===== src/rtl/display_pkg.sv =====
// display_pkg: shared FSM states, segment patterns and the digit encoder
package display_pkg;
  typedef enum logic [1:0] {IDLE, CONVERT, COMMIT} state_t;
  localparam logic [6:0] SEG_0     = 7'b0111111;
  localparam logic [6:0] SEG_1     = 7'b0000110;
  localparam logic [6:0] SEG_2     = 7'b1011011;
  localparam logic [6:0] SEG_3     = 7'b1001111;
  localparam logic [6:0] SEG_4     = 7'b1100110;
  localparam logic [6:0] SEG_5     = 7'b1101101;
  localparam logic [6:0] SEG_6     = 7'b1111101;
  localparam logic [6:0] SEG_7     = 7'b0000111;
  localparam logic [6:0] SEG_8     = 7'b1111111;
  localparam logic [6:0] SEG_9     = 7'b1101111;
  localparam logic [6:0] SEG_BLANK = 7'b0000000;
  function automatic logic [6:0] seg7_encode(input logic [3:0] d);
    case (d)
      4'd0:    return SEG_0;
      4'd1:    return SEG_1;
      4'd2:    return SEG_2;
      4'd3:    return SEG_3;
      4'd4:    return SEG_4;
      4'd5:    return SEG_5;
      4'd6:    return SEG_6;
      4'd7:    return SEG_7;
      4'd8:    return SEG_8;
      4'd9:    return SEG_9;
      default: return SEG_BLANK;
    endcase
  endfunction
endpackage


===== src/rtl/bin2bcd_serial.sv =====
// bin2bcd_serial: shift-add-3 converter, one input bit per cycle, 10 cycles per value
module bin2bcd_serial (
  input  logic        clk,
  input  logic        rst,
  input  logic        start_i,
  input  logic [9:0]  bin_i,
  output logic        done_o,
  output logic [15:0] bcd_o
);
  logic [25:0] sr_q, sr_d, adj;
  logic [3:0]  cnt_q;
  logic        busy_q;
  // done marks the cycle whose edge performs the tenth and final shift
  assign done_o = busy_q && cnt_q == 4'd9;
  assign bcd_o  = sr_q[25:10];
  // add 3 to every BCD nibble that is 5 or more, then shift the whole register left
  always_comb begin
    adj = sr_q;
    for (int i = 0; i < 4; i++)
      adj[10+4*i +: 4] = sr_q[10+4*i +: 4] >= 4'd5 ? sr_q[10+4*i +: 4] + 4'd3 : sr_q[10+4*i +: 4];
    sr_d = {adj[24:0], 1'b0};
  end
  // load on start, otherwise shift while busy; result stays put once idle
  always_ff @(posedge clk) begin
    if (rst) begin
      sr_q   <= '0;
      cnt_q  <= '0;
      busy_q <= 1'b0;
    end else if (start_i) begin
      sr_q   <= {16'd0, bin_i};
      cnt_q  <= '0;
      busy_q <= 1'b1;
    end else if (busy_q) begin
      sr_q   <= sr_d;
      cnt_q  <= cnt_q + 4'd1;
      busy_q <= !done_o;
    end
  end
endmodule


===== src/rtl/display_scan_controller.sv =====
// display_scan_controller: accepts a binary value, converts it to BCD and scans three 7-segment digits
module display_scan_controller
  import display_pkg::*;
#(
  parameter int SCAN_DIV = 50000,
  parameter bit BLANK_LZ = 1'b0
) (
  input  logic       clk,
  input  logic       rst,
  input  logic [9:0] num,
  input  logic       num_valid,
  output logic       num_ready,
  output logic [6:0] seg,
  output logic [2:0] an,
  output logic       ovf,
  output logic       upd
);
  localparam int PW = $clog2(SCAN_DIV);
  state_t        state_q, state_d;
  logic          start, done, blank;
  logic [15:0]   bcd;
  logic [3:0]    u_q, t_q, h_q, dig;
  logic          ovf_q, upd_q;
  logic [PW-1:0] pre_q;
  logic [1:0]    idx_q;
  logic [6:0]    seg_q;
  logic [2:0]    an_q;
  bin2bcd_serial u_conv (
    .clk     (clk),
    .rst     (rst),
    .start_i (start),
    .bin_i   (num),
    .done_o  (done),
    .bcd_o   (bcd)
  );
  assign num_ready = state_q == IDLE;
  assign ovf       = ovf_q;
  assign upd       = upd_q;
  assign seg       = seg_q;
  assign an        = an_q;
  // accept in IDLE, wait for the converter's final shift, then commit for one cycle
  always_comb begin
    start   = state_q == IDLE && num_valid;
    state_d = state_q == IDLE    ? (num_valid ? CONVERT : IDLE) :
              state_q == CONVERT ? (done ? COMMIT : CONVERT) : IDLE;
  end
  // FSM state register
  always_ff @(posedge clk) begin
    if (rst) state_q <= IDLE;
    else     state_q <= state_d;
  end
  // digit registers only change on COMMIT, so the display never shows a partial result
  always_ff @(posedge clk) begin
    if (rst) begin
      u_q   <= '0;
      t_q   <= '0;
      h_q   <= '0;
      ovf_q <= 1'b0;
      upd_q <= 1'b0;
    end else begin
      upd_q <= state_q == COMMIT;
      if (state_q == COMMIT) begin
        u_q   <= bcd[3:0];
        t_q   <= bcd[7:4];
        h_q   <= bcd[11:8];
        ovf_q <= bcd[15:12] != 4'd0;
      end
    end
  end
  // free-running prescaler steps the scan index units -> tens -> hundreds
  always_ff @(posedge clk) begin
    if (rst) begin
      pre_q <= '0;
      idx_q <= '0;
    end else if (pre_q == PW'(SCAN_DIV - 1)) begin
      pre_q <= '0;
      idx_q <= idx_q == 2'd2 ? 2'd0 : idx_q + 2'd1;
    end else begin
      pre_q <= pre_q + 1'b1;
    end
  end
  // leading-zero blanking applies only to hundreds and tens
  always_comb begin
    dig   = idx_q == 2'd2 ? h_q : idx_q == 2'd1 ? t_q : u_q;
    blank = BLANK_LZ && ((idx_q == 2'd2 && h_q == 4'd0) || (idx_q == 2'd1 && h_q == 4'd0 && t_q == 4'd0));
  end
  // seg and an registered together from the same index so they always switch on one edge
  always_ff @(posedge clk) begin
    if (rst) begin
      an_q  <= 3'b001;
      seg_q <= SEG_0;
    end else begin
      an_q  <= 3'b001 << idx_q;
      seg_q <= blank ? SEG_BLANK : seg7_encode(dig);
    end
  end
endmodule


===== config.mk =====
export PLATFORM = ihp-sg13g2
export DESIGN_NAME = display_scan_controller
export DESIGN_NICKNAME = d
export VERILOG_FILES = /design/src/rtl/display_pkg.sv /design/src/rtl/bin2bcd_serial.sv /design/src/rtl/display_scan_controller.sv
export SDC_FILE = /design/constraint.sdc
export NUM_CORES = 1
export LEC_CHECK = 0
export BUFFER_PORTS_ARGS = -buffer_cell sg13g2_buf_2
export CORE_UTILIZATION = 60
export DETAILED_ROUTE_END_ITERATION = 7
export GPL_TIMING_DRIVEN = 0
export PLACE_DENSITY_LB_ADDON = 0.2
export SYNTH_ARGS = -nofsm -noshare
export SYNTH_HDL_FRONTEND = slang
export SYNTH_HIERARCHICAL = 1
export SYNTH_SLANG_ARGS = --single-unit
export TNS_END_PERCENT = 5

===== constraint.sdc =====
create_clock -name clk -period 1.4 [get_ports clk]
set_input_delay 0.14 -clock clk [delete_from_list [all_inputs] [get_ports clk]]
set_output_delay 0.14 -clock clk [all_outputs]
set_load 0.005 [all_outputs]

-- After elaboration in Yosys (flattened, before gate mapping)
Memory sizes are Yosys's and may differ from the RTL's. A register that Yosys moved wholly into a read port is not among the register bits.
Cells that the tools add are included.
- register bits after elaboration: 68
- bits in read-only memories: 112
- output and inout bits: 13
- word-level logic and storage cells: 55
- memories: 1
- memory list (memory ; depth ; bits a word ; read ports ; clocked after memory_dff ; wr ports ; RTL line ; text):
    (no name shown) ; 16 ; 7 ; 1 ; 1 ; 0 ; display_pkg.sv:16 ; case (d)
- add/sub/neg operators: 7
- order comparisons: 4
- equality and inequality tests: 6
- shift-type cells: 1
- muxes and demuxes: 15
- reduce and logical (&&, ||, !) cells: 8
- operators by type and width (cell ; count):
    2-to-1 mux 10 bit ; 2
    2-to-1 mux 4 bit ; 5
    adder 16 x 1 -> 16 bit (second input constant) ; 1
    == test 16 bit (second input constant) ; 1
    greater-or-equal comparator 4 x 3 -> 1 bit (second input constant) ; 4
    adder 4 x 2 -> 4 bit (second input constant) ; 3
    2-to-1 mux 2 bit ; 4
    adder 4 x 1 -> 4 bit (second input constant) ; 1
    == test 2 x 1 -> 1 bit (second input constant) ; 2
    == test 2 bit (second input constant) ; 2
    == test 4 bit (second input constant) ; 1
    nonzero test 4 bit ; 1
    OR reduction 2 bit ; 2
    adder 3 x 2 -> 3 bit (second input constant) ; 1
    2-to-1 mux 1 bit ; 3
    2-to-1 mux 3 bit ; 1
    << shifter 1 x 2 -> 3 bit (first input constant) ; 1
    adder 2 x 1 -> 2 bit (second input constant) ; 1
    logical AND 1 bit ; 2
    zero test 2 bit ; 1
    nonzero test 2 bit ; 1
    zero test 1 bit ; 1

-- Depth between registers and ports, before layout
Gate-level depths: netlist of the first run.
- depth in word-level cells: 5
- gate-level depth with buffers: 7
- gate-level depth less buffers: 6

-- By module
Netlist of the first run, hierarchy kept.
- modules (own cells, without submodules) (module ; instances ; cells an instance ; area an instance (µm²) ; seq. area each (µm²)):
    display_scan_controller ; 1 ; 223 ; 3917.3 ; 2155.5
    bin2bcd_serial ; 1 ; 185 ; 3129.7 ; 1518.7

-- Least setup slack after synthesis of the first run
OpenSTA, ideal clock, no wires.
- path kind: register to register
- start: reg idx_q[0]
- end: reg seg_q[3], in the netlist seg[3]
- library setup time: 119 ps
- arrival: 981 ps
- slack: 300 ps
- cell stages (with the launch flop): 7
- path buffers: 1
- path through: dfrbpq_1 > buf_8 > nand3b_1 > o21ai_1 > nor4_2 > mux2_1 > a21o_1
- cells in the longest elaborated chain, start to end: 3
- elaborated cells on any way between the ends: 4
- classes of those cells: 2 x eq/ne; 2 x mux
- ends and longest elaborated chain (element ; RTL line ; text):
    start, declared ; display_scan_controller.sv:25 ; logic [1:0] idx_q;
    start signal, assigned ; display_scan_controller.sv:77 ; idx_q <= idx_q == 2'd2 ? 2'd0 : idx_q + 2'd1;
    == test 2 x 1 -> 1 bit ; display_scan_controller.sv:84 ; dig = idx_q == 2'd2 ? h_q : idx_q == 2'd1 ? t_q : u_q;
    2-to-1 mux 4 bit ; display_scan_controller.sv:84 ;
    2-to-1 mux 4 bit * ; display_scan_controller.sv:84 ;
    end, declared ; display_scan_controller.sv:26 ; logic [6:0] seg_q;
Every way passes the cells marked *; elsewhere a longest branch is shown, timed or not.
A chain may end at the register's enable or synchronous reset.

-- Worst setup path after layout of the first run
- start: reg pre_q[6]
- end: reg pre_q[12]
- cells in the longest elaborated chain, start to end: 2
- elaborated cells on any way between the ends: 3
- classes of those cells: 1 x add/sub; 1 x eq/ne; 1 x reduce/logical
- ends and longest elaborated chain (element ; RTL line ; text):
    start, declared ; display_scan_controller.sv:24 ; logic [PW-1:0] pre_q;
    start signal, assigned ; display_scan_controller.sv:79 ; pre_q <= pre_q + 1'b1;
    branches (longest 2 deep; another with adder 16 x 1 -> 16 bit) ; -- ;
Several ways; the timed one is not identified.

==> metrics list, run 1 <==
- Counting the buffers created by CTS gives 17.
* Maximum clock frequency: 750 MHz
* Clock network fraction of design power: 0.307
- By startpoint and endpoint, the worst setup path is classified as register to register.
- Summed over all nets, the half-perimeter wirelength after detailed placement is 8530 um.
- In this run the most critical hold path is launched from pre_q[0].
- In the routed design, unresolved DRC markers number 0.
* Area of the die: 20,600 um2
* CP Capture Type: register
- Of the total power, registers draw 0.638.
* Required time at the worst-slack endpoint: 1.61 ns
- The cell area that synthesis handed to floorplanning was 7050 um2.
- Global routing finished with a remaining overflow of 0.
- The worst path needs 1.33 ns of the cycle, external delays included.
* Instance count of the mapped netlist: 408
- In this run the power density over the cells is 539 nW/um2.
* First-pass GRT wire length: 18,800 um
- Largest net degree at the start of global routing: 17
- The internal power of the cells totals 3.92 mW.
- Tap cells: 0
- Total count of max-transition violations in the final report: 0
- The via count of the first global-routing pass was 3,027.
* Final layout net count: 566
- Using the TritonRoute via totals, the vias-per-cell ratio works out to 5.47.
- The count of buffers added on input and output ports is 25.
- In the final layout, the share of cells above drive strength 1 is 0.131.
- Summing all placed instances gives a cell area of about 8000 um2.
- Violations in the final reports: fanout limit
- The routed layout has just over 3,000 vias.
- The number of antenna diodes in the final layout is 0.
* Path class of the lowest-slack min-delay path: register to register
* Clock root buffer: sg13g2_buf_4
* Pins over their fanout limit: 1
- Clock transition time at the flip-flop clock pins of the worst setup and hold paths: 0.03 ns
- Synth unique cells: 34
* Nature of the critical path startpoint: register
- Summed over all cells, the static leakage comes to 235 nW.
* Top cells by area in the synthesized netlist: sg13g2_dfrbpq_1 (52%), sg13g2_nand2_1 (6.9%), sg13g2_a21oi_1 (5.9%)
* Drt wl/cell: 20.9 um
- Setup fix buffers added after clock tree synthesis: 0
- Number of synthesis warnings: 4
* Tot GR Track Use: 0.0820
- Startpoint of the most critical register-to-register path: pre_q[6]
* Critical Path Source: pre_q[6]
- Final hold violation count: 0
- By instance count, the leading cell after synthesis is sg13g2_dfrbpq_1.
* Largest area contributor in the synthesized netlist: sg13g2_dfrbpq_1
* Fill cells: 479
- Clock Tree Buf Depth: 2
* Residual antenna-violating net count after detailed routing: 0
* Clock tree sinks: 75
- Main synth FF type: sg13g2_dfrbpq_1
* Chip Height: approximately 140 um
- The H-tree was split into 4 levels.
- Top cell types by occurrence after synthesis: sg13g2_dfrbpq_1 (75), sg13g2_nand2_1 (67), sg13g2_a21oi_1 (46), sg13g2_nor2_1 (39), sg13g2_o21ai_1 (26)
- Pin placement for this block handled 26 I/O pins.
* Worst clock skew on the final layout: between 0.004 and 0.005 ns
- Antenna violations before repair: 0
- The floorplan step set the die width to between 100 and 150 um.
* Max-capacitance violation count: 0
- Of the total power, the share spent switching nets is 0.153.
- Total non-filler cell area in the finished layout: 8580 um2
- Arrival time worst endpoint: 1.55 ns
- Largest vdd supply drop: between 0.008 and 0.009 V
- Setup violations remaining at the end of the flow were counted as 0.
* Synth Area per Inst: 17.3 um2
- Count of state elements after synthesis: 75
* Worst hold slack across all endpoints: 0.278 ns
* Sequential cell area fraction in the yosys report: 0.521
- The share of total power dissipated in combinational logic is 0.055.
* Latest clock arrival within the worst-skew pair: 0.33 ns
* Switch Pwr: 708 uW
- Area growth from synthesis to layout: 21.7%
- Clock tree from TritonCTS: done
* Critical path peak fanout: 8
- The initialized floorplan defines 28 standard-cell rows.
- Transition time of the tightest slew-check pin: 0.305 ns
* First-pass iteration count of the detailed router: 4
* Core region area: 11,400 um2
* Proportion of netlist area held by the largest area contributor: 0.521
- DRC violation total after the first TritonRoute iteration: approximately 290
* Initial standard-cell utilization of the core: 0.617
- Dividing the final minimum period by the clock period gives 0.952.
* Result of the run: finished with violations
- Headroom to the max-slew limit came out at 0.878.
- GPL Wtd Cong: 0.464
- Overall routed net length: around 12,000 um
## power by group through the flow
stage	clock network (mW)	registers [mW]	logic (mW)
after global routing	1.55	2.95	0.277
after detailed placement	0	2.98	0.222
final	1.42	2.95	0.254
after floorplan	0	2.97	0.166
after global placement	0	2.98	0.205
after CTS	1.45	2.95	0.244
## worst paths after layout
check	end	slack, ns	cells after the start
hold / removal	pre_q[0]	0.28	1
setup / recovery	pre_q[12]	0.07	7
hold reg to reg	pre_q[0]	0.28	1
setup reg to reg	pre_q[12]	0.07	7
## layout make-up
class	count	area, um2	area share
inverters	11	61.7	0.00719
clock inverters	5	27.2	0.00317
clock buffers	17	392	0.0457
repair buffers	53	555	0.0647
plain buffers	19	332	0.0387
flip-flops and latches	75	3680	0.429
tie cells	75	544	0.0635
multi-input cells	301	2990	0.349
## worst max-delay path, stage by stage (launching register included)
cell,delay [ns]
sg13g2_dfrbpq_1,0.21
sg13g2_inv_1,0.09
sg13g2_nor4_2,0.19
sg13g2_nand4_1,0.27
sg13g2_nand2_2,0.16
sg13g2_buf_8,0.11
sg13g2_buf_2,0.11
sg13g2_nor2_1,0.07
## state kept, by name, indices dropped and copies added (netlist names)
| name | flops |
|---|---|
| u_conv/cnt_q | 4 |
| an | 3 |
| u_conv/sr_q | 26 |
| u_q | 4 |
| state_q | 2 |
| t_q | 4 |
| h_q | 4 |
| ovf | 1 |
| u_conv/busy_q | 1 |
| upd | 1 |
| seg | 7 |
| pre_q | 16 |
| idx_q | 2 |
## layer usage
layer / global-route usage / wire [um] / up-vias
Metal1: - / - / 1644
Metal4: 0.00114 / 402 / 2
Metal2: 0.233 / 6960 / 1326
Metal3: 0.109 / 4230 / 71
Metal5: 0 / 1 / -
## repair_timing
| action | CTS | global route |
|---|---|---|
| resized for setup | 3 | 8 |
| hold buffers | 12 | 0 |
| setup endpoints to repair | 17 | 16 |
| hold endpoints to repair | 12 | 0 |
| pin swaps | 3 | 0 |
## cells by family (layout without fill, tap and decap cells)
logic type / Yosys count / in the layout / synth area share
AOI/OAI and AO/OA: 82 / 82 / 0.109
xor gates and xnor gates: 24 / 24 / 0.0494
buffers and inverters: 30 / 105 / 0.0559
DFF: 75 / 75 / 0.521
muxes: 22 / 22 / 0.0584
other: 2 / 75 / 0.00206
and+or+nand+nor: 173 / 173 / 0.203
## per-stage QoR
step | util | setup TNS, ns | total power [mW] | std cells | setup WS [ns]
final | 0.750 | 0 | 4.63 | 556 | 0.0675
after global routing | 0.750 | -0.119 | 4.78 | 556 | -0.0373
after CTS | 0.747 | 0 | 4.65 | 556 | 0.0160
after detailed placement | 0.693 | -1.08 | 3.20 | 522 | -0.158
after global placement | 0.683 | 0 | 3.18 | 506 | 0.206
after floorplan | - | 0 | 3.14 | 481 | 0.300
## cells in the final DEF, fill, tap and decap left out, types with 9 or more instances in the layout
cell type and instances:
sg13g2_tiehi 75, sg13g2_dfrbpq_1 74, sg13g2_nand2_1 67, sg13g2_a21oi_1 46, sg13g2_nor2_1 39, sg13g2_buf_2 30, sg13g2_o21ai_1 26, sg13g2_buf_1 20
sg13g2_buf_8 20, sg13g2_inv_1 15, sg13g2_mux2_1 15, sg13g2_nor2b_1 14, sg13g2_xor2_1 13, sg13g2_dlygate4sd3_1 12, sg13g2_and2_1 11, sg13g2_xnor2_1 11
sg13g2_nand2b_1 9
No activity file was read; power rests on OpenSTA's default activity.
==> run 2, diff against run 1 <==
--- a/config.mk
+++ b/config.mk
@@ -5,11 +5,13 @@
 export SDC_FILE = /design/constraint.sdc
 export NUM_CORES = 1
 export LEC_CHECK = 0
+export ABC_AREA = 1
 export BUFFER_PORTS_ARGS = -buffer_cell sg13g2_buf_2
-export CORE_UTILIZATION = 60
+export CORE_UTILIZATION = 59
 export DETAILED_ROUTE_END_ITERATION = 7
 export GPL_TIMING_DRIVEN = 0
 export PLACE_DENSITY_LB_ADDON = 0.2
+export SETUP_SLACK_MARGIN = 0.1
 export SYNTH_ARGS = -nofsm -noshare
 export SYNTH_HDL_FRONTEND = slang
 export SYNTH_HIERARCHICAL = 1
==> metrics list, run 2 <==
* Sum of internal, switching and leakage power: 4.65 mW (+0.59%)
- Count of final setup violators: 0 (unchanged)
* Largest area contributor in the synthesized netlist: sg13g2_dfrbpq_1
- The critical path data arrival time came to 1.53 ns (-0.02 ns).
- Top-level I/O count: 26 (unchanged)
- Number of standard-cell rows in the floorplan: 27 (-3.6%)
* Setup repair after global routing missed its margin: yes
- The sum of routed wire segments on Metal2 was 6590 um (-5.3%).
- End-of-flow core utilization: 0.778 (+0.0271)
* Metal3 Wirelength: 4280 um (+1.1%)
- Top cell types by occurrence after synthesis: sg13g2_dfrbpq_1 (75), sg13g2_inv_1 (62), sg13g2_nor2_1 (62), sg13g2_nand2_1 (57), sg13g2_o21ai_1 (50)
- The path class of the tightest hold or removal check is input port to register.
* First-pass iteration count of the detailed router: 5 (+1)
- Latest clock arrival within the worst-skew pair: 0.33 ns (about the same)
* Clock root buffer: sg13g2_buf_4
* Critical Path Source: pre_q[0]
- Clock Tree Buf Depth: 2 (unchanged)
- Among all flip-flop cells after synthesis, the most frequent one is sg13g2_dfrbpq_1.
- Maximum clock frequency: 751 MHz (about the same)
- The total die area came to 20,100 um2 (-2.2%).
- Sequential cell area fraction in the yosys report: 0.546 (+0.0249)
* Top reg by flops: u_conv/sr_q
- Synth Area per Inst: 15.1 um2 (-12%)
- Overall routed net length: 11,400 um (-1.5%)
- In this run the critical register-to-register path is launched from pre_q[0].
- Number of global-route vias before repair: 3,107 (+2.6%)
- Synth unique cells: 29 (-15%)
- HPWL after detailed placement: 7850 um (-7.9%)
- GPL Wtd Cong: 0.461 (-0.67%)
- The largest voltage drop on the vdd net was 0.00498 V (-42%).
* Input/output buffers: 25 (unchanged)
- Critical path peak fanout: 3 (-5)
- The worst setup path is launched from a register.
- Register-to-register setup slack: 0.07 ns (about the same)
- Leading cell type in the layout, fill and taps excluded: sg13g2_tiehi
- Total grt overflow: 0 (unchanged)
- Last element of the critical path: pre_q[3]
- Startpoint-to-endpoint class of the critical path: register to register
- Horiz. Die Dim: 142 um (-1.1%)
- The final worst setup slack came to 0.0685 ns (+0.00102 ns).
- The number of antenna violations at the first check in global routing is 0 (unchanged).
- Largest net degree at the start of global routing: 17 (unchanged)
- Area growth from synthesis to layout: 25.2%
* Pins over their fanout limit: 1 (unchanged)
- The area share of and/or/nand/nor cells after synthesis is 0.239 (+0.0356).
* Count of state elements after synthesis: 75 (unchanged)
- Top cells by area in the synthesized netlist: sg13g2_dfrbpq_1 (55%), sg13g2_o21ai_1 (6.7%), sg13g2_nor2_1 (6.7%)
- STA classifies the critical path endpoint as a register.
* Total count of max-transition violations in the final report: 0 (unchanged)
- Chip Height: 142 um (-1.1%)
- Main combinational cell family by area after synthesis: simple AND/OR/NAND/NOR gates
- Number of synthesis warnings: 4 (unchanged)
* Max-capacitance violation count: 0 (unchanged)
- TritonCTS built the clock tree.
- Tap cells: 0 (unchanged)
- The post-synthesis compound-gate area fraction came to 0.134 (+0.0241).
- Number of flip-flops in the largest register: 26 (unchanged)
* Most instantiated library cell after synthesis: sg13g2_dfrbpq_1
* Initial standard-cell utilization of the core: 0.621 (+0.00474)
- Worst setup slack before clock tree synthesis: -0.123 ns (+0.0350 ns)
* Clock tree sinks: 75 (unchanged)
- The synthesized cell area was 6730 um2 (-4.6%).
- The clock transition time at the flip-flop clock pins of the worst setup and hold paths came to 0.03 ns (about the same).
* Instance count of the mapped netlist: 444 (+8.8%)
- Number of cells on the worst reg-to-reg path: 15 (+8)
- Worst relative slew slack: 0.888 (+0.00947)
- The multiplexer fraction of the synthesized cell area is 0 (-0.0584).
- Post-detailed-route DRC marker count: 0 (unchanged)
- The number of antenna cells inserted is 0 (unchanged).
- R2R Path End: pre_q[3]
- Vias after detailed routing: 3,309 (+8.7%)
- Leading cell types in the layout, fill and taps excluded: sg13g2_tiehi (75), sg13g2_dfrbpq_1 (70), sg13g2_inv_1 (60), sg13g2_nor2_1 (54), sg13g2_nand2_1 (53)
* First-pass GRT wire length: 17,800 um (-5.1%)
- Drt wl/cell: 18.6 um (-11%)
- The number of H-tree levels was 4 (unchanged).
* Routed via count divided by cell count: 5.39 (-1.5%)
* Proportion of netlist area held by the largest area contributor: 0.546 (+0.0249)
* Required time at the worst-slack endpoint: 1.60 ns (about the same)
- Fraction of layout instances using a drive strength above 1: 0.184 (+0.0527)
* TritonCTS Buffers: 17 (unchanged)
- Post-route clock period utilization: 0.951 (about the same)
- Power density of the placed cells: 553 nW/um2 (+2.5%)
* Post-route minimum period: 1.33 ns (-0.00102 ns)
- The overall global routing resource usage was 0.0764 (-0.00565).
- The pin slew with the least headroom to its limit came to 0.281 ns (-0.0237 ns).
* Violations in the final reports: fanout limit
- The run finished, with violations left.
- The final number of hold-violating endpoints was 0 (unchanged).
- Total Metal4 wirelength after detailed routing: 548 um (+36%)
* Worst clock skew on the final layout: 0.00375 ns (-0.000394 ns)
* Core region area: 10,800 um2 (-5.3%)
- The count of antenna-violating nets left after detailed routing is 0 (unchanged).
* Lkg Pwr: 202 nW (-14%)
* DRC violation total after the first TritonRoute iteration: 254 (-12%)
- Xor-xnor portion of the synthesized cell area: 0 (-0.0494)
- The final layout net count is 624 (+10%).
## run 2: worst min-delay path by stage
stage                          from              to  cells past startpoint
after detailed placement   pre_q[0]        pre_q[0]                      1
final                     num_valid      state_q[0]                      3
after floorplan              num[0]  u_conv/sr_q[0]                      2
after CTS                 num_valid      state_q[0]                      3
after global placement     pre_q[0]        pre_q[0]                      1
after global routing         num[4]  u_conv/sr_q[4]                      3
## run 2: cell families after synthesis
group / count (synthesis)
AND/OR/NAND/NOR: 193
AO/OA/AOI/OAI: 96
other: 2
flip-flops: 75
buffers and inverters: 78
## run 2: through the flow
| stage | setup TNS [ns] | instances | area [um2] | hold slack [ns] |
|---|---|---|---|---|
| finish | 0 | 614 | 8420 | 0.0131 |
| global route | -0.0805 | 614 | 8420 | 0.00239 |
| CTS | 0 | 594 | 8150 | 0.000230 |
| detailed placement | -0.850 | 557 | 7590 | 0.274 |
| global placement | -0.0281 | 542 | 7480 | 0.271 |
| floorplan | 0 | 517 | 7260 | 0.250 |
## run 2: area by class of cell
| type | count | area (um2) |
|---|---|---|
| sequential | 75 | 3680 |
| multi-input combinational | 289 | 2590 |
| fill | 451 | 2410 |
| timing repair buffer | 75 | 633 |
| tie | 75 | 544 |
| clock buffer | 17 | 392 |
| inverter | 64 | 368 |
| buffer | 14 | 183 |
| clock inverter | 5 | 27.2 |
## run 2: critical path: stages, from the launching register on
cell             delay, ns
sg13g2_dfrbpq_2       0.20
sg13g2_nand2_2        0.06
sg13g2_buf_1          0.07
sg13g2_buf_1          0.06
sg13g2_buf_1          0.06
sg13g2_buf_1          0.06
sg13g2_buf_1          0.06
sg13g2_buf_1          0.07
sg13g2_buf_1          0.06
sg13g2_buf_1          0.06
sg13g2_buf_1          0.06
sg13g2_buf_1          0.06
sg13g2_buf_2          0.07
sg13g2_nor2_1         0.10
sg13g2_nor2_1         0.06
sg13g2_nor3_1         0.09
## run 2: where the power goes
group | internal (mW) | switching (mW) | total, mW
Sequential | 2.95 | 0.0327 | 2.98
Clock | 0.870 | 0.552 | 1.42
Combinational | 0.0996 | 0.153 | 0.253
Total | 3.92 | 0.738 | 4.65
## run 2: timing repair
| item | 4_1_cts | 5_1_grt |
|---|---|---|
| resized for setup | 5 | 39 |
| setup endpoints to repair | 18 | 33 |
| hold endpoints to repair | 2 | 0 |
| hold buffers | 2 | 0 |
| setup buffers | 13 | 20 |
| pin swaps | 7 | 15 |
## run 2: per-layer routing
metal	share of wire	vias to the layer above	GRT usage
Metal1	-	1774	-
Metal4	0.048	2	0.000926
Metal5	0.00061	-	0
Metal2	0.58	1416	0.206
Metal3	0.37	117	0.110
==> run 3, diff against run 2 <==
--- a/config.mk
+++ b/config.mk
@@ -7,7 +7,8 @@
 export LEC_CHECK = 0
 export ABC_AREA = 1
 export BUFFER_PORTS_ARGS = -buffer_cell sg13g2_buf_2
-export CORE_UTILIZATION = 59
+export CORE_UTILIZATION = 31
+export CTS_BUF_LIST = sg13g2_buf_16
 export DETAILED_ROUTE_END_ITERATION = 7
 export GPL_TIMING_DRIVEN = 0
 export PLACE_DENSITY_LB_ADDON = 0.2
==> metrics list, run 3 (synthesized netlist as in run 2, its figures left out) <==
- The slowest stage of the critical path is the sg13g2_dfrbpq_2 cell.
- On the critical path the largest part of the delay comes from simple AND/OR/NAND/NOR gates.
- The final worst setup slack was 0.126 ns (+0.0579 ns).
* CTS hold repair buffers: 0 (-2)
* Top reg by flops: u_conv/sr_q
- Worst clock skew on the final layout: 0.00497 ns (+0.00122 ns)
- The number of H-tree levels came to 4 (unchanged).
- Count of final setup violators: 0 (unchanged)
- Routed via count divided by cell count: 5.11 (-5.1%)
- Number of stages on the worst hold path: 3 (unchanged)
- The flip-flop count of the largest register, all copies and words added is 26 (unchanged).
- Latest clock arrival within the worst-skew pair: 0.21 ns (-0.12 ns)
- The buffers plus inverters on the worst setup path is 1 (-10).
- Horiz. Die Dim: 182 um (+29%)
* Drt wl/cell: 18.7 um (+0.48%)
* Non-filler instance count after layout: 596 (-2.9%)
- Tot GR Track Use: 0.0481 (-0.0283)
* Largest vdd supply drop: 0.0124 V (+150%)
- The fraction of final layout cells with drive strength greater than 1 is 0.166 (-0.0179).
* Critical path peak fanout: 4 (+1)
- Cell total after placement: 557 (unchanged)
- The die outline height was 182 um (+29%).
- Power Internal: 4.80 mW (+23%)
- Number of cells on the worst reg-to-reg path: 9 (-6)
- The pin slew with the least headroom to its limit was 0.297 ns (+0.0156 ns).
- Area growth from synthesis to layout: 27.7%
- TritonCTS built the clock tree.
* Clock network fraction of design power: 0.436 (+0.131)
* Result of the run: finished with violations
- Number of standard-cell rows in the floorplan: 38 (+41%)
* Highest cell delay on the worst timing path: 0.18 ns (-0.02 ns)
- First-pass iteration count of the detailed router: 4 (-1)
- Initial standard-cell utilization of the core: 0.319 (-0.302)
- First-pass GRT wire length: 18,500 um (+3.9%)
- Total count of max-transition violations in the final report: 0 (unchanged)
- Fill cells: 1,319 (+190%)
- In this run the worst hold path is classified as input port to register.
- Area of the die: 33,200 um2 (+65%)
- Startpoint of the most critical register-to-register path: pre_q[0]
* Register-to-register setup slack: 0.13 ns (+0.06 ns)
* Hold wc startpoint: num[1]
- Vias after detailed routing: 3,047 (-7.9%)
- Cell-by-cell listing of the critical path: nand2_2, nor3_2, nand4_1, nor3_2, nand3_1, nor3_2, buf_1, o21ai_1, nor2b_1
* Setup repair after global routing missed its margin: yes
* Clock Tree Buf Depth: 2 (unchanged)
- Sequential cell area: 3680 um2 (unchanged)
* Antenna violations before repair: 0 (unchanged)
- The utilization after layout came to 0.407 (-0.370).
* Input/output buffers: 25 (unchanged)
* Clock transition time at the flip-flop clock pins of the worst setup and hold paths: 0.02 ns (about the same)
- The most numerous cell type found on the critical path is sg13g2_nor3_2.
* Share of total power in sequential cells: 0.522 (-0.118)
- The I/O pin count came to 26 (unchanged).
- The number of antenna cells inserted came to 0 (unchanged).
- The final layout net count was 606 (-2.9%).
- The placement-stage worst setup slack was -0.190 ns (-0.0669 ns).
- The relative slew slack was 0.882 (-0.00621).
- Switch Pwr: 912 uW (+24%)
- Number of global-route vias before repair: 3,135 (+0.90%)
- The total global routing overflow is 0 (unchanged).
* Largest net degree at the start of global routing: 17 (unchanged)
- Startpoint-to-endpoint class of the critical path: register to register
- Required time at the worst-slack endpoint: 1.49 ns (-0.11 ns)
- Maximum clock frequency: 785 MHz (+4.5%)
* Post-detailed-route DRC marker count: 0 (unchanged)
- Nature of the critical path startpoint: register
- The post-detailed-routing wire length was 11,100 um (-2.5%).
- The iteration-0 DRC count of the detailed router was 99 (-61%).
* Final hold violation count: 0 (unchanged)
- The critical path data arrival time was 1.36 ns (-0.17 ns).
* R2R Path End: pre_q[14]
- Proportion of total power due to net switching: 0.160 (+0.00105)
* Pins over their fanout limit: 1 (unchanged)
- The core area is 21,100 um2 (+95%).
* Max-capacitance violation count: 0 (unchanged)
- Tap cells: 0 (unchanged)
* Lkg Pwr: 823 nW (+310%)
* Footprint of the multi-input gates: 2550 um2 (-1.5%)
- TritonCTS Buffers: 17 (unchanged)
* CP Capture Type: register
- Hold worst-path end: u_conv/sr_q[1]
* Total negative slack for setup checks: 0 ns (unchanged)
- The global placement routability congestion came to 0.446 (-3.3%).
- Clock tree synthesis selected as its root buffer the cell sg13g2_buf_16.
- Part of the total power dissipated in combinational logic: 0.042 (-0.012)
- The share of the cycle needed by the critical path after routing is 0.910 (-0.0414).
* Power density of the placed cells: 665 nW/um2 (+20%)
* HPWL after detailed placement: 8170 um (+4.0%)
* Clock tree sinks: 75 (unchanged)
- The final reports fail on fanout limit.
- The count of antenna-violating nets left after detailed routing was 0 (unchanged).
- Post-route minimum period: 1.27 ns (-0.0579 ns)
- Leading cell types in the layout, fill and taps excluded: sg13g2_tiehi (75), sg13g2_dfrbpq_1 (70), sg13g2_inv_1 (60), sg13g2_nor2_1 (57), sg13g2_nand2_1 (53)
- Leading cell type in the layout, fill and taps excluded: sg13g2_tiehi
## run 3: area by class of cell
type                    instances  share of cell area
repair buffers                 57              0.0547
flip-flops and latches         75               0.429
clock inverters                 5             0.00317
tie cells                      75              0.0634
clock buffers                  17              0.0898
inverters                      64              0.0425
multi-input cells             289               0.297
plain buffers                  14              0.0209
## run 3: tightest hold or removal path, cell delays in order
cell	delay, ns
sg13g2_buf_2	0.06
sg13g2_inv_1	0.03
sg13g2_a221oi_1	0.06
## run 3: routing by layer
layer / wire, um / track usage / vias up
Metal1: - / - / 1727
Metal3: 4610 / 0.0752 / 34
Metal5: 0 / 0 / -
Metal2: 6440 / 0.122 / 1286
Metal4: 92 / 0 / 0
## run 3: worst max path at each step
stage / from / to / cells after the start
after CTS: pre_q[1] / pre_q[14] / 9
after global placement: pre_q[0] / pre_q[15] / 9
final: pre_q[0] / pre_q[14] / 9
after detailed placement: rst / pre_q[10] / 9
after global routing: pre_q[0] / pre_q[14] / 9
after floorplan: pre_q[0] / pre_q[15] / 9
## run 3: metrics by stage
stage          power (mW)  hold slack (ns)  cell area [um2]
2_1_floorplan        3.16            0.250             7260
3_3_place_gp         3.22            0.272             7480
3_5_place_dp         3.24            0.277             7590
4_1_cts              5.76           0.0964             8490
5_1_grt              5.90            0.110             8590
6_report             5.72            0.110             8590
## run 3: repair_timing
item / in CTS / in global routing
pin swaps: 7 / 13
setup endpoints to repair: 19 / 29
setup buffers: 12 / 5
resized for setup: 5 / 23
## run 3: power groups by stage
stage               sequential, mW  clock (mW)  combinational [mW]
global placement              3.00           0               0.217
CTS                           2.98        2.54               0.235
detailed placement            3.01           0               0.233
global route                  2.99        2.64               0.274
floorplan                     3.00           0               0.168
finish                        2.99        2.49               0.239
